$ cat src/rtl/pc_sequencer.sv
// Program-counter sequencer: issues one instruction fetch at a time, applies
// branch/JALR redirects and parks in a trap state on misaligned fetch targets.
module pc_sequencer #(
    parameter logic [31:0] RESET_PC = 32'h0000_0000,
    parameter logic [31:0] TRAP_VEC = 32'h0000_0100,
    parameter logic [31:0] PC_STEP  = 32'h0000_0004
) (
    input  logic        clk,
    input  logic        rst_n,
    output logic        imem_req_valid,
    input  logic        imem_req_ready,
    output logic [31:0] imem_addr,
    input  logic        imem_rsp_valid,
    input  logic        br_valid,
    input  logic        br_taken,
    input  logic [31:0] br_pc,
    input  logic [31:0] br_imm,
    input  logic        jalr_valid,
    input  logic [31:0] jalr_target,
    input  logic        stall,
    output logic [31:0] pc,
    output logic        flush,
    output logic        misalign_trap,
    input  logic        trap_ack
);

    typedef enum logic [1:0] {
        S_BOOT     = 2'd0,
        S_ISSUE    = 2'd1,
        S_WAIT_RSP = 2'd2,
        S_TRAP     = 2'd3
    } state_t;

    state_t      r_state, w_state_nxt;
    logic [31:0] r_pc, w_pc_nxt;
    logic [31:0] r_pend_target, w_pend_target_nxt;
    logic        r_pend_valid, w_pend_valid_nxt;
    logic        r_req_sent, w_req_sent_nxt;
    logic        r_flush, w_flush_nxt;
    logic        r_trap;
    logic        w_req_valid;
    logic        w_redir_hit;
    logic [31:0] w_redir_target;
    logic [31:0] w_next_pc;
    logic        w_next_is_redir;

    // Decode this cycle's redirect; JALR wins over a taken branch.
    always_comb begin
        w_redir_hit    = 1'b0;
        w_redir_target = 32'h0000_0000;
        if (jalr_valid) begin
            w_redir_hit    = 1'b1;
            w_redir_target = jalr_target & 32'hFFFF_FFFE;
        end else if (br_valid && br_taken) begin
            w_redir_hit    = 1'b1;
            w_redir_target = br_pc + br_imm;
        end else begin
            w_redir_hit    = 1'b0;
            w_redir_target = 32'h0000_0000;
        end
    end

    // Next fetch address: same-cycle redirect, then pending redirect, then sequential.
    always_comb begin
        w_next_pc       = r_pc + PC_STEP;
        w_next_is_redir = 1'b0;
        if (w_redir_hit) begin
            w_next_pc       = w_redir_target;
            w_next_is_redir = 1'b1;
        end else if (r_pend_valid) begin
            w_next_pc       = r_pend_target;
            w_next_is_redir = 1'b1;
        end else begin
            w_next_pc       = r_pc + PC_STEP;
            w_next_is_redir = 1'b0;
        end
    end

    // Sequencer next-state, PC update, redirect latching and request generation.
    always_comb begin
        w_state_nxt       = r_state;
        w_pc_nxt          = r_pc;
        w_pend_valid_nxt  = r_pend_valid;
        w_pend_target_nxt = r_pend_target;
        w_req_sent_nxt    = r_req_sent;
        w_flush_nxt       = 1'b0;
        w_req_valid       = 1'b0;

        if ((r_state != S_TRAP) && w_redir_hit) begin
            w_pend_valid_nxt  = 1'b1;
            w_pend_target_nxt = w_redir_target;
        end else begin
            w_pend_valid_nxt  = r_pend_valid;
            w_pend_target_nxt = r_pend_target;
        end

        case (r_state)
            S_BOOT: begin
                w_state_nxt    = S_ISSUE;
                w_req_sent_nxt = 1'b0;
            end
            S_ISSUE: begin
                // Once offered, the request stays up until accepted, whatever stall does.
                w_req_valid = !stall || r_req_sent;
                if (w_req_valid && imem_req_ready) begin
                    w_state_nxt    = S_WAIT_RSP;
                    w_req_sent_nxt = 1'b0;
                end else if (w_req_valid) begin
                    w_req_sent_nxt = 1'b1;
                end else begin
                    w_req_sent_nxt = r_req_sent;
                end
            end
            S_WAIT_RSP: begin
                if (imem_rsp_valid) begin
                    w_pend_valid_nxt = 1'b0;
                    if (w_next_pc[1:0] != 2'b00) begin
                        w_state_nxt = S_TRAP;
                    end else begin
                        w_pc_nxt    = w_next_pc;
                        w_flush_nxt = w_next_is_redir;
                        w_state_nxt = S_ISSUE;
                    end
                end else begin
                    w_state_nxt = S_WAIT_RSP;
                end
            end
            S_TRAP: begin
                if (trap_ack) begin
                    w_pc_nxt         = TRAP_VEC;
                    w_flush_nxt      = 1'b1;
                    w_pend_valid_nxt = 1'b0;
                    w_state_nxt      = S_ISSUE;
                end else begin
                    w_state_nxt = S_TRAP;
                end
            end
            default: begin
                w_state_nxt      = S_BOOT;
                w_pend_valid_nxt = 1'b0;
            end
        endcase
    end

    // State, PC, pending redirect and registered status outputs.
    always_ff @(posedge clk or negedge rst_n) begin
        if (!rst_n) begin
            r_state       <= S_BOOT;
            r_pc          <= RESET_PC;
            r_pend_valid  <= 1'b0;
            r_pend_target <= 32'h0000_0000;
            r_req_sent    <= 1'b0;
            r_flush       <= 1'b0;
            r_trap        <= 1'b0;
        end else begin
            r_state       <= w_state_nxt;
            r_pc          <= w_pc_nxt;
            r_pend_valid  <= w_pend_valid_nxt;
            r_pend_target <= w_pend_target_nxt;
            r_req_sent    <= w_req_sent_nxt;
            r_flush       <= w_flush_nxt;
            r_trap        <= (w_state_nxt == S_TRAP);
        end
    end

    assign imem_req_valid = w_req_valid;
    assign imem_addr      = r_pc;
    assign pc             = r_pc;
    assign flush          = r_flush;
    assign misalign_trap  = r_trap;

endmodule

$ cat config.mk
export PLATFORM = asap7
export DESIGN_NAME = pc_sequencer
export DESIGN_NICKNAME = d
export VERILOG_FILES = /design/src/rtl/pc_sequencer.sv
export SDC_FILE = /design/constraint.sdc
export NUM_CORES = 1
export LEC_CHECK = 0
export BUFFER_PORTS_ARGS = -buffer_cell BUFx2_ASAP7_75t_R
export CAP_MARGIN = 20
export CORE_MARGIN = 0.75
export CORE_UTILIZATION = 61
export CORNER = WC
export DETAILED_ROUTE_END_ITERATION = 7
export HOLD_SLACK_MARGIN = 6.0
export PLACE_DENSITY = 0.95
export SLEW_MARGIN = 40
export SYNTH_ARGS = -nofsm -noshare
export SYNTH_HDL_FRONTEND = slang
export SYNTH_SLANG_ARGS = --single-unit
$ cat constraint.sdc
# times in ps, capacitances in fF
create_clock -name clk -period 1505 [get_ports clk]
set_input_delay 75.25 -clock clk [delete_from_list [all_inputs] [get_ports clk]]
set_output_delay 75.25 -clock clk [all_outputs]
set_load 2 [all_outputs]
# Yosys cells after proc, flatten, opt, wreduce, memory -nomap -nowiden
# Cells that the tools add are included.
[word_totals]
regBits = 70
in_bits = 105
output_inout_bits = 67
word_cells = 58
[classes]
add_sub_neg = 2
n_eq_ne = 9
n_mux = 29
n_reduce_logical = 11
[ops]
columns = ["operator", "n"]
rows = [
  ["32-bit 2-to-1 mux", 7],
  ["32-bit one-hot mux with 2 select lines", 1],
  ["32-bit by 3-bit adder with 32-bit output (second input constant)", 1],
  ["32-bit adder", 1],
  ["1-bit 2-to-1 mux", 13],
  ["2-bit 2-to-1 mux", 4],
  ["2-bit inequality test (second input constant)", 4],
  ["2-bit one-hot mux with 4 select lines", 1],
  ["2-bit equality test (second input constant)", 3],
  ["1-bit one-hot mux with 2 select lines", 3],
  ["2-bit nonzero test", 3],
  ["4-bit AND reduction", 1],
  ["1-bit logical AND", 3],
  ["3-bit inequality test (second input constant)", 1],
  ["2-bit by 1-bit equality test with 1-bit output (second input constant)", 1],
  ["2-bit zero test", 1],
  ["2-bit AND reduction", 1],
  ["1-bit zero test", 1],
  ["1-bit logical OR", 1],
]

# Depth between registers and ports, before layout
# Gate-level depths: netlist of the first run.
[logic_depth]
depth_word = 9
ltp_mapped = 11
ltp_nobuf = 11

# Worst setup path after synthesis of the first run
# No wires, ideal clock.
[synth_timing]
path_type = "flip-flop to flip-flop"
start = "register r_pc[2] (netlist: imem_addr[2])"
end = "register r_pc[30] (netlist: imem_addr[30])"
setup_ps = 12.1
arrival_ps = 708.8
required_ps = 1492.9
setup_slack_ps = 784.0
path_stages_with_launch = 11
n_path_buf = 1
synth_period_minus_slack_ps = 721.0
path_cell_list = "DFFASRHQNx1 > OR5x1 > OR5x1 > BUFx3 > OR5x1 > OR3x1 > OR3x1 > XNOR2x1 > AO21x1 > AO222x2 > AO22x2"
[synth_between]
elab_chain_cells = 6
[synth_rtl]
columns = ["element", "line", "rtl"]
rows = [
  ["from (decl)", "35", "logic [31:0] r_pc, w_pc_nxt;"],
  ["from (signal assigned)", "157", "r_pc <= w_pc_nxt;"],
  ["32-bit by 3-bit adder with 32-bit output", "74", "w_next_pc = r_pc + PC_STEP;"],
  ["32-bit 2-to-1 mux", "70", "end else if (r_pend_valid) begin"],
  ["32-bit 2-to-1 mux", "67", "if (w_redir_hit) begin"],
  ["32-bit 2-to-1 mux", "117", "if (w_next_pc[1:0] != 2'b00) begin"],
  ["32-bit 2-to-1 mux", "115", "if (imem_rsp_valid) begin"],
  ["32-bit one-hot mux with 2 select lines", "97", "case (r_state)"],
]
# Every way passes these cells. The select of a mux whose other input is x is not followed.
# A chain may end at the register's enable or synchronous reset.

# Worst setup path after layout of the first run
# Same ends and word-level chain as after synthesis.

==> results of run 1 <==
## worst max-delay path, stage by stage, from the launching register on
cell and delay (ps):
DFFASRHQNx1 123, OR5x1 95, OR5x1 119, OR5x1 108, OR3x1 82, OR3x1 72
XNOR2x1 39, AO21x1 34, AO222x2 59, AO22x2 41
## power by group through the flow
stage / sequential [mW] / combinational [mW] / clock [mW]
2_1_floorplan: 0.0689 / 0.0999 / 0
3_3_place_gp: 0.0708 / 0.115 / 0
3_5_place_dp: 0.0713 / 0.117 / 0
4_1_cts: 0.0704 / 0.117 / 0.0293
5_1_grt: 0.0715 / 0.127 / 0.0310
6_report: 0.0706 / 0.122 / 0.0298
## per-stage QoR
step / util / area, sq um / cells / total power [mW] / worst slack [ps]
floorplan: - / 102 / 827 / 0.169 / 784
global placement: 0.715 / 113 / 1033 / 0.185 / 743
detailed placement: 0.718 / 113 / 1035 / 0.188 / 735
CTS: 0.729 / 115 / 1052 / 0.217 / 727
global route: 0.737 / 116 / 1058 / 0.230 / 711
finish: 0.737 / 116 / 1058 / 0.222 / 721
## state kept, by name (all words and copies together), names as in the netlist
register / cells
r_req_sent: 1
r_pend_valid: 1
misalign_trap: 1
r_pend_target: 32
r_state: 2
flush: 1
imem_addr: 32
## area by class of cell
cell class / count / area (sq um) / area share
multi-input combinational: 571 / 65.2 / 0.562
tap: 92 / 2.68 / 0.0231
tie: 70 / 3.06 / 0.0264
clock buffer: 14 / 1.65 / 0.0142
sequential: 70 / 26.5 / 0.229
inverter: 54 / 2.36 / 0.0203
timing repair buffer: 187 / 14.6 / 0.126
## worst min-delay path by stage
stage	startpoint	depth (start not counted)	end	slack (ps)
after floorplan	rst_n	0	flush$_DFF_PN0_	47
after global placement	r_pend_target[20]$_DFFE_PN0P_	1	r_pend_target[20]$_DFFE_PN0P_	82
after detailed placement	rst_n	1	imem_addr[3]$_DFFE_PN0P_	82
after CTS	jalr_target[7]	3	r_pend_target[7]$_DFFE_PN0P_	15
after global routing	jalr_target[7]	3	r_pend_target[7]$_DFFE_PN0P_	12
final	jalr_target[7]	3	r_pend_target[7]$_DFFE_PN0P_	15
## cells in the final DEF (no fill, tap or decap), drive strengths merged, types with 6 or more instances in the layout
cell / instances
OR3: 16
XOR2: 52
AND4: 9
NAND2: 29
AND2: 62
INV: 54
AO32: 8
AO222: 6
AO21: 85
AO22: 24
XNOR2: 26
OA21: 43
TIEHI: 70
NOR2: 24
AOI22: 7
OAI22: 9
OR2: 24
OAI21: 13
DFFASRHQN: 70
AO221: 25
AOI21: 11
OA211: 19
AND3: 31
BUF: 201
MAJ: 22
## layer usage
layer / vias to the layer above / track usage / wire [um]
M1: 3029 / - / -
M5: 0 / 0.0379 / 97
M2: 4288 / 0.304 / 717
M6: 0 / 0 / 0
M7: - / 0 / 0
M4: 106 / 0.0304 / 318
M3: 686 / 0.270 / 1080
## logic make-up (layout without fill, tap and decap cells)
| kind of cell | Yosys count | count (layout) | synth area share |
|---|---|---|---|
| AOI/OAI and AO/OA | 267 | 267 | 0.318 |
| and+or+nand+nor | 203 | 203 | 0.184 |
| buffers and inverters | 116 | 255 | 0.0699 |
| xor gates and xnor gates | 78 | 78 | 0.127 |
| DFF | 70 | 70 | 0.269 |
| adders and majority gates | 23 | 23 | 0.0313 |
| other | 1 | 70 | 0.000443 |
## what timing repair did
| item | in CTS | in global routing |
|---|---|---|
| hold buffers | 3 | 0 |
| setup endpoints to repair | 0 | 0 |
| endpoints found under the hold margin | 14 | 0 |
==> results.ini, run 1 <==
[floorplan]
die-area_sq_um=202
coreArea_sq_um=158
die_y_um=14.2
start_util=0.626
std_cell_rows=46
fp.dieW_um=14.2
io_pins=172

[cells_and_area]
drive_above_1_share=0.486
syn_to_final_growth_pct=17.7
antennaDiodeCount=0
fill_cells=751
finalNetCount=1069

[cts]
cts_sinks=70
numCtsBuffers=9
htreeDepth=3
cts-root-buf=BUFx4
cts.clk_slew.worst_paths_ps=34
cts_setup_buffers=0
cts_tree=done
clockBufferDepth=2
ctsResizeCount=0
clk_latency_ps=92

[critical_path]
r2r_end=imem_addr[30]$_DFFE_PN0P_
critical_path.max_fanout=9
reg2reg_depth=9
r2r_setup_slack_ps=721
crit_end=imem_addr[30]$_DFFE_PN0P_
critPathRequiredTime_ps=1590
critPathLaunchType=register
worstPathArrival_ps=868
crit-reg2reg-launch=imem_addr[2]$_DFFE_PN0P_
crit_path_end_kind=register
crit_start=imem_addr[2]$_DFFE_PN0P_
critPathKind=register to register

[synth]
async_flop_share=1.00
syn-mean-instance-area_sq_um=0.130
synth_area_leaders=DFFASRHQNx1 (27%), XOR2x2 (8.5%), AO21x1 (7.5%)
syn_area_sq_um=98.7
synth-seq-cells=70
yosys.area.top_type=DFFASRHQNx1
synth_top_area_share=0.269
netlist_instances=758
synth_flop_cell=DFFASRHQNx1
synth_warnings=1
synth_seq_area_share=0.269
synth_commonest_cells=AO21x1 (85), DFFASRHQNx1 (70), AND2x2 (62), BUFx2 (61), INVx1 (54)
ys_types=39
synth.most_common_cell=AO21x1

[placed_design]
place.gp.congestion=0.608
dp_hpwl_mm=1.76
io_buffers=170

[flow_run]
drv_cap=0

[routing]
drc=0
vias=8109
drtPass1Iterations=4
drt-total-wl_mm=2.21
postRouteAntennaNets=0
wl_per_cell_um=2.09
via_per_inst=7.66
drtIter0Drc=217

[sta]
tightest_slew_ps=166
whs_ps=14.6
tns_ps=0
fin_crit_sh=0.521
timing.final.max_slew_violations=0
hold_viol_final=0
max-slew-margin-rel=0.482
min_period_ps=784
rsz0062_at_grt=no
skew_ps=6.93
setup_violations=0
max_freq_mhz=1280

[power_and_ir_drop]
swShare=0.386
pwr-share-seq=0.318
power.leakage_nw=1260
clock_power_share=0.134
power_density_nw_per_um2=1910
pwr-share-comb=0.548
ir_drop_uv=675
cellInternalPower_uw=135
power.switching_uw=85.7

[global_route]
grt_pass1_wl_mm=3.43
first_global_vias=7522
gr-total-overflow=0
grt.total_usage=0.132
grt_max_degree=53

[outcome]
status=completed

[min_path]
hold_path_class=primary input to register

Note: power is estimated with default switching activity, not from simulation.
==> run 2: changes to the inputs <==
--- a/config.mk
+++ b/config.mk
@@ -5,10 +5,11 @@
 export SDC_FILE = /design/constraint.sdc
 export NUM_CORES = 1
 export LEC_CHECK = 0
+export ABC_AREA = 1
 export BUFFER_PORTS_ARGS = -buffer_cell BUFx2_ASAP7_75t_R
 export CAP_MARGIN = 20
 export CORE_MARGIN = 0.75
-export CORE_UTILIZATION = 61
+export CORE_UTILIZATION = 58
 export CORNER = WC
 export DETAILED_ROUTE_END_ITERATION = 7
 export HOLD_SLACK_MARGIN = 6.0
==> constraint.sdc (replaced) <==
# times in ps, capacitances in fF
create_clock -name clk -period 790 [get_ports clk]
set_input_delay 39.5 -clock clk [delete_from_list [all_inputs] [get_ports clk]]
set_output_delay 39.5 -clock clk [all_outputs]
set_load 2 [all_outputs]
==> results.ini, run 2 <==
[outcome]
status=completed  ; unchanged

[routing]
drc=0  ; unchanged
postRouteAntennaNets=0  ; unchanged
drt-total-wl_mm=2.70  ; was 2.21 mm
via_per_inst=7.04  ; was 7.66
wl_per_cell_um=1.99  ; was 2.09 um
drtPass1Iterations=4  ; unchanged
drtIter0Drc=200  ; was 217
vias=9532  ; was 8109

[cts]
cts.clk_slew.worst_paths_ps=36  ; was 34 ps
clk_latency_ps=94  ; was 92 ps
cts_sinks=70  ; unchanged
numCtsBuffers=9  ; unchanged
cts_tree=done  ; unchanged
clockBufferDepth=2  ; unchanged
cts_setup_buffers=0  ; unchanged
ctsResizeCount=0  ; unchanged
cts-root-buf=BUFx4  ; unchanged
htreeDepth=3  ; unchanged

[synth]
synth_flop_cell=DFFASRHQNx1  ; unchanged
async_flop_share=1.00  ; unchanged
synth.most_common_cell=NOR2x1  ; was AO21x1
syn-mean-instance-area_sq_um=0.117  ; was 0.130 sq um
synth_seq_area_share=0.222  ; was 0.269
synth_warnings=1  ; unchanged
ys_types=40  ; was 39
synth-seq-cells=70  ; unchanged
synth_top_area_share=0.222  ; was 0.269
synth_area_leaders=DFFASRHQNx1 (22%), NOR2x1 (10%), OAI21x1 (10%)  ; was DFFASRHQNx1 (27%), XOR2x2 (8.5%), AO21x1 (7.5%)
synth_commonest_cells=NOR2x1 (141), NAND2x1 (139), INVx1 (114), OAI21x1 (105), AOI21x1 (93)  ; was AO21x1 (85), DFFASRHQNx1 (70), AND2x2 (62), BUFx2 (61), INVx1 (54)
yosys.area.top_type=DFFASRHQNx1  ; unchanged
syn_area_sq_um=119  ; was 98.7 sq um
netlist_instances=1022  ; was 758

[power_and_ir_drop]
pwr-share-comb=0.610  ; was 0.548
cellInternalPower_uw=293  ; was 135 uW
power.switching_uw=248  ; was 85.7 uW
pwr-share-seq=0.273  ; was 0.318
clock_power_share=0.117  ; was 0.134
swShare=0.457  ; was 0.386
power.leakage_nw=1420  ; was 1260 nW
ir_drop_uv=1710  ; was 675 uV
power_density_nw_per_um2=3930  ; was 1910 nW/um^2

[sta]
setup_violations=0  ; unchanged
hold_viol_final=0  ; unchanged
rsz0062_at_grt=no  ; unchanged
min_period_ps=622  ; was 784 ps
tns_ps=0  ; unchanged
fin_crit_sh=0.787  ; was 0.521
timing.final.max_slew_violations=0  ; unchanged
max_freq_mhz=1610  ; was 1280 MHz
max-slew-margin-rel=0.431  ; was 0.482
skew_ps=7.28  ; was 6.93 ps
tightest_slew_ps=182  ; was 166 ps

[cells_and_area]
drive_above_1_share=0.313  ; was 0.486
syn_to_final_growth_pct=15.9  ; was 17.7%
final_common_cell=BUFx2  ; unchanged
fill_cells=911  ; was 751
final_cell_mix=BUFx2 (191), NOR2x1 (141), NAND2x1 (139), INVx1 (114), OAI21x1 (105)  ; was BUFx2 (178), AO21x1 (84), DFFASRHQNx1 (70), TIEHIx1 (70), AND2x2 (62)
antennaDiodeCount=0  ; unchanged
stdcell_count=1354  ; was 1058
finalNetCount=1351  ; was 1069

[placed_design]
dp_hpwl_mm=2.28  ; was 1.76 mm
place.gp.congestion=0.590  ; was 0.608
io_buffers=170  ; unchanged
numPlacedInstances=1320  ; was 1035

[global_route]
gr-total-overflow=0  ; unchanged
grt.total_usage=0.133  ; was 0.132
grt_max_degree=32  ; was 53
first_global_vias=8864  ; was 7522
grt_pass1_wl_mm=4.26  ; was 3.43 mm

[critical_path]
crit_path_end_kind=register  ; unchanged
worstPathArrival_ps=682  ; was 868 ps
critPathSlowestCell=DFFASRHQNx1  ; unchanged
crit-reg2reg-launch=r_pend_valid$_DFF_PN0_  ; was imem_addr[2]$_DFFE_PN0P_
critPathLaunchType=register  ; unchanged
crit_chain=BUFx6f, AND3x1, NOR3x1, OR3x1, AO21x2, NOR2x2, INVx4, AO21x1, OAI21x1  ; was OR5x1, OR5x1, OR5x1, OR3x1, OR3x1, XNOR2x1, AO21x1, AO222x2, AO22x2
r2r_end=imem_addr[11]$_DFFE_PN0P_  ; was imem_addr[30]$_DFFE_PN0P_
r2r_setup_slack_ps=168  ; was 721 ps
crit_end=imem_addr[11]$_DFFE_PN0P_  ; was imem_addr[30]$_DFFE_PN0P_
crit_start=r_pend_valid$_DFF_PN0_  ; was imem_addr[2]$_DFFE_PN0P_
critPathMaxStageDelay_ps=92  ; was 123 ps
critPathRequiredTime_ps=851  ; was 1590 ps
critPathKind=register to register  ; unchanged
critical_path.max_fanout=31  ; was 9
reg2reg_depth=9  ; unchanged

[min_path]
hold_path_class=primary input to register  ; unchanged

[floorplan]
die_y_um=15.8  ; was 14.2 um
fp.dieW_um=15.8  ; was 14.2 um
die-area_sq_um=251  ; was 202 sq um
std_cell_rows=52  ; was 46
start_util=0.594  ; was 0.626
coreArea_sq_um=201  ; was 158 sq um
io_pins=172  ; unchanged

[flow_run]
drv_cap=0  ; unchanged

## run 2: cell count changes in the layout (fill, tap and decap cells not counted), moves of 19 or more
cell,delta
OAI21x1,+92
NOR2x1,+117
AOI21x1,+82
OA211x2,-19
MAJx2,-22
AO221x1,-25
INVx1,+60
OA21x2,-37
NAND2x1,+110
## run 2: layer usage
layer | share of wire | wire, um | up-vias | GRT usage
M6 | 0.00074 | 2 | 0 | 0.00388
M2 | 0.31 | 824 | 5034 | 0.282
M7 | 0 | 0 | - | 0
M1 | - | - | 3625 | -
M4 | 0.13 | 353 | 121 | 0.0276
M5 | 0.040 | 107 | 4 | 0.0355
M3 | 0.52 | 1410 | 748 | 0.292
## run 2: critical path, delay by kind of cell, from the launching register on
family / cells / cell delay [ps]
flip-flops: 1 / 92
buffers and inverters: 2 / 130
AO/OA/AOI/OAI: 3 / 119
AND/OR/NAND/NOR: 4 / 221
## run 2: power groups by stage
stage               clock, mW  sequential, mW  combinational, mW
finish                 0.0633           0.148              0.331
global route           0.0660           0.150              0.345
CTS                    0.0631           0.148              0.327
detailed placement          0           0.150              0.324
global placement            0           0.148              0.310
floorplan                   0           0.146              0.262
## run 2: worst min-delay path by stage
| stage | startpoint | to | slack, ps | depth (start not counted) |
|---|---|---|---|---|
| after floorplan | rst_n | flush$_DFF_PN0_ | 11 | 0 |
| after global placement | imem_req_ready | r_state[0]$_DFF_PN0_ | 67 | 2 |
| after detailed placement | rst_n | r_pend_target[31]$_DFFE_PN0P_ | 47 | 1 |
| after CTS | jalr_target[11] | r_pend_target[11]$_DFFE_PN0P_ | 6 | 4 |
| after global routing | jalr_target[14] | r_pend_target[14]$_DFFE_PN0P_ | 6 | 4 |
| final | jalr_target[14] | r_pend_target[14]$_DFFE_PN0P_ | 8 | 4 |
## run 2: logic make-up (layout without fill, tap and decap cells)
family / after synthesis / in the layout / synth area share
buffers and inverters: 183 / 342 / 0.0879
AOI/OAI and AO/OA: 306 / 306 / 0.285
and+or+nand+nor: 375 / 375 / 0.287
xor gates and xnor gates: 86 / 86 / 0.116
adders and majority gates: 1 / 1 / 0.00171
DFF: 70 / 70 / 0.222
other: 1 / 70 / 0.000367
## run 2: repair_timing
item | 4_1_cts | 5_1_grt
hold buffers | 13 | 3
endpoints found under the setup margin | 0 | 0
endpoints found under the hold margin | 53 | 3
## run 2: cell type report
| cell class | instances | area, sq um | area share |
|---|---|---|---|
| Clock inverter | 3 | 0.277 | 0.00200 |
| Sequential cell | 70 | 26.5 | 0.192 |
| Timing Repair Buffer | 203 | 16.0 | 0.115 |
| Multi-Input combinational cell | 768 | 82.2 | 0.594 |
| Tie cell | 70 | 3.06 | 0.0221 |
| Clock buffer | 13 | 1.68 | 0.0121 |
| Inverter | 123 | 5.54 | 0.0401 |
| Tap cell | 104 | 3.03 | 0.0219 |
## run 2: metrics by stage
step | util | area (sq um) | power [mW] | worst slack, ps | hold slack [ps]
5_1_grt | 0.688 | 138 | 0.561 | 156 | 6.10
6_report | 0.688 | 138 | 0.543 | 168 | 8.01
3_3_place_gp | 0.664 | 133 | 0.459 | 127 | 66.8
3_5_place_dp | 0.671 | 135 | 0.474 | 116 | 47.0
2_1_floorplan | - | 122 | 0.408 | 318 | 11.3
4_1_cts | 0.686 | 138 | 0.538 | 178 | 6.01
==> run 3: changes to the inputs <==
==> constraint.sdc (replaced) <==
# times in ps, capacitances in fF
create_clock -name clk -period 595 [get_ports clk]
set_input_delay 29.75 -clock clk [delete_from_list [all_inputs] [get_ports clk]]
set_output_delay 29.75 -clock clk [all_outputs]
set_load 2 [all_outputs]
==> results.ini, run 3 (synthesis gave the netlist of run 2 again) <==
[outcome]
status=completed  ; unchanged

[critical_path]
crit_chain=NOR2x1, NAND2x2, NOR2x2, NAND3x2, NOR2x1, AND3x1, XOR2x2, AOI21x1, OAI21x1, NAND2x1  ; was BUFx6f, AND3x1, NOR3x1, OR3x1, AO21x2, NOR2x2, INVx4, AO21x1, OAI21x1
critPathTopFamily=simple AND/OR/NAND/NOR gates  ; unchanged
crit-reg2reg-launch=imem_addr[3]$_DFFE_PN0P_  ; was r_pend_valid$_DFF_PN0_
reg2reg_depth=10  ; was 9
r2r_setup_slack_ps=64  ; was 168 ps
critical_path.max_fanout=6  ; was 31
r2r_end=imem_addr[29]$_DFFE_PN0P_  ; was imem_addr[11]$_DFFE_PN0P_
cp.buffers_inverters=0  ; was 2
crit_top_cell=NOR2x1
critPathKind=register to register  ; unchanged
worstPathArrival_ps=592  ; was 682 ps
crit_path_end_kind=register  ; unchanged
critPathSlowestCell=DFFASRHQNx1  ; unchanged
critPathLaunchType=register  ; unchanged
critPathMaxStageDelay_ps=118  ; was 92 ps
critPathRequiredTime_ps=656  ; was 851 ps

[sta]
max-slew-margin-rel=0.435  ; was 0.431
rsz0062_at_grt=no  ; unchanged
min_period_ps=531  ; was 622 ps
tns_ps=0  ; unchanged
fin_crit_sh=0.892  ; was 0.787
timing.final.ws_setup_ps=64.4  ; was 168 ps
skew_ps=5.66  ; was 7.28 ps
setup_violations=0  ; unchanged
max_freq_mhz=1880  ; was 1610 MHz
tightest_slew_ps=181  ; was 182 ps
timing.final.max_slew_violations=0  ; unchanged
hold_viol_final=0  ; unchanged
whs_ps=9.84  ; was 8.01 ps

[power_and_ir_drop]
power_density_nw_per_um2=5080  ; was 3930 nW/um^2
finalPower_uw=701  ; was 543 uW
ir_drop_uv=3380  ; was 1710 uV
power.leakage_nw=1410  ; was 1420 nW

[cts]
cts-root-buf=BUFx4  ; unchanged
htreeDepth=3  ; unchanged
numCtsBuffers=9  ; unchanged
cts.clk_slew.worst_paths_ps=34  ; was 36 ps
clk_latency_ps=91  ; was 94 ps
cts_tree=done  ; unchanged
clockBufferDepth=2  ; unchanged
cts_sinks=70  ; unchanged
cts_setup_buffers=0  ; unchanged

[min_path]
whs_path_depth=3  ; was 4
hold_path_class=primary input to register  ; unchanged
hold_start=jalr_valid  ; was jalr_target[14]
min_to=r_pend_target[3]$_DFFE_PN0P_  ; was r_pend_target[14]$_DFFE_PN0P_

[cells_and_area]
finalNetCount=1358  ; was 1351
final_cell_mix=BUFx2 (203), NOR2x1 (141), NAND2x1 (139), INVx1 (114), OAI21x1 (105)  ; was BUFx2 (191), NOR2x1 (141), NAND2x1 (139), INVx1 (114), OAI21x1 (105)
antennaDiodeCount=0  ; unchanged
final_common_cell=BUFx2  ; unchanged
drive_above_1_share=0.317  ; was 0.313
fin_util=0.686  ; was 0.688
syn_to_final_growth_pct=15.6  ; was 15.9%

[routing]
vias=9452  ; was 9532
wl_per_cell_um=1.95  ; was 1.99 um
drtPass1Iterations=4  ; unchanged
drt-total-wl_mm=2.66  ; was 2.70 mm
via_per_inst=6.94  ; was 7.04
drc=0  ; unchanged
drtIter0Drc=155  ; was 200
postRouteAntennaNets=0  ; unchanged

[placed_design]
dp_hpwl_mm=2.21  ; was 2.28 mm
io_buffers=170  ; unchanged
post-place-ws_ps=66.2  ; was 116 ps
place.gp.congestion=0.616  ; was 0.590

[global_route]
first_global_vias=8989  ; was 8864
grt_pass1_wl_mm=4.21  ; was 4.26 mm
gr-total-overflow=0  ; unchanged
grt_max_degree=53  ; was 32
grt.total_usage=0.131  ; was 0.133

[floorplan]
start_util=0.594  ; unchanged
die-area_sq_um=251  ; unchanged
die_y_um=15.8  ; unchanged
fp.dieW_um=15.8  ; unchanged
std_cell_rows=52  ; unchanged
io_pins=172  ; unchanged
coreArea_sq_um=201  ; unchanged

[flow_run]
drv_cap=0  ; unchanged

## run 3: final cells by class
type	instances	area, sq um
multi-input cells	768	82.2
fillers	932	63.0
flip-flops and latches	70	26.5
repair buffers	210	15.7
inverters	123	5.54
tie cells	70	3.06
well taps	104	3.03
clock buffers	14	1.72
clock inverters	2	0.146
## run 3: metal layers
layer / global-route usage / wire length, um
M7: 0 / 0
M6: 0 / 0
M5: 0.0304 / 99
M4: 0.0305 / 365
M3: 0.287 / 1380
M2: 0.284 / 812
## run 3: worst max-delay path by stage
| stage | startpoint | end | slack [ps] | depth (start not counted) |
|---|---|---|---|---|
| after floorplan | r_pend_valid$_DFF_PN0_ | imem_addr[10]$_DFFE_PN0P_ | 123 | 9 |
| after global placement | br_pc[0] | imem_addr[4]$_DFFE_PN0P_ | 69 | 11 |
| after detailed placement | br_pc[0] | imem_addr[4]$_DFFE_PN0P_ | 66 | 11 |
| after CTS | imem_addr[3]$_DFFE_PN0P_ | imem_addr[29]$_DFFE_PN0P_ | 69 | 10 |
| after global routing | imem_addr[2]$_DFFE_PN0P_ | imem_addr[29]$_DFFE_PN0P_ | 48 | 10 |
| final | imem_addr[3]$_DFFE_PN0P_ | imem_addr[29]$_DFFE_PN0P_ | 64 | 10 |
## run 3: where the power goes
group / internal [mW] / total [mW] / switching (mW)
Sequential: 0.158 / 0.197 / 0.0388
Combinational: 0.177 / 0.424 / 0.245
Clock: 0.0423 / 0.0800 / 0.0376
## run 3: tightest hold or removal path, cell delays in order
cell and delay, ps:
BUFx2 46, AOI22x1 35, AOI21x1 16
## run 3: through the flow
step	instances	instance area (sq um)
floorplan	1091	122
global placement	1315	134
detailed placement	1317	134
CTS	1358	138
global route	1361	138
finish	1361	138
## run 3: repair_timing
action,in CTS,in global routing
endpoints found under the setup margin,0,0
hold buffers,25,3
hold endpoints to repair,74,3
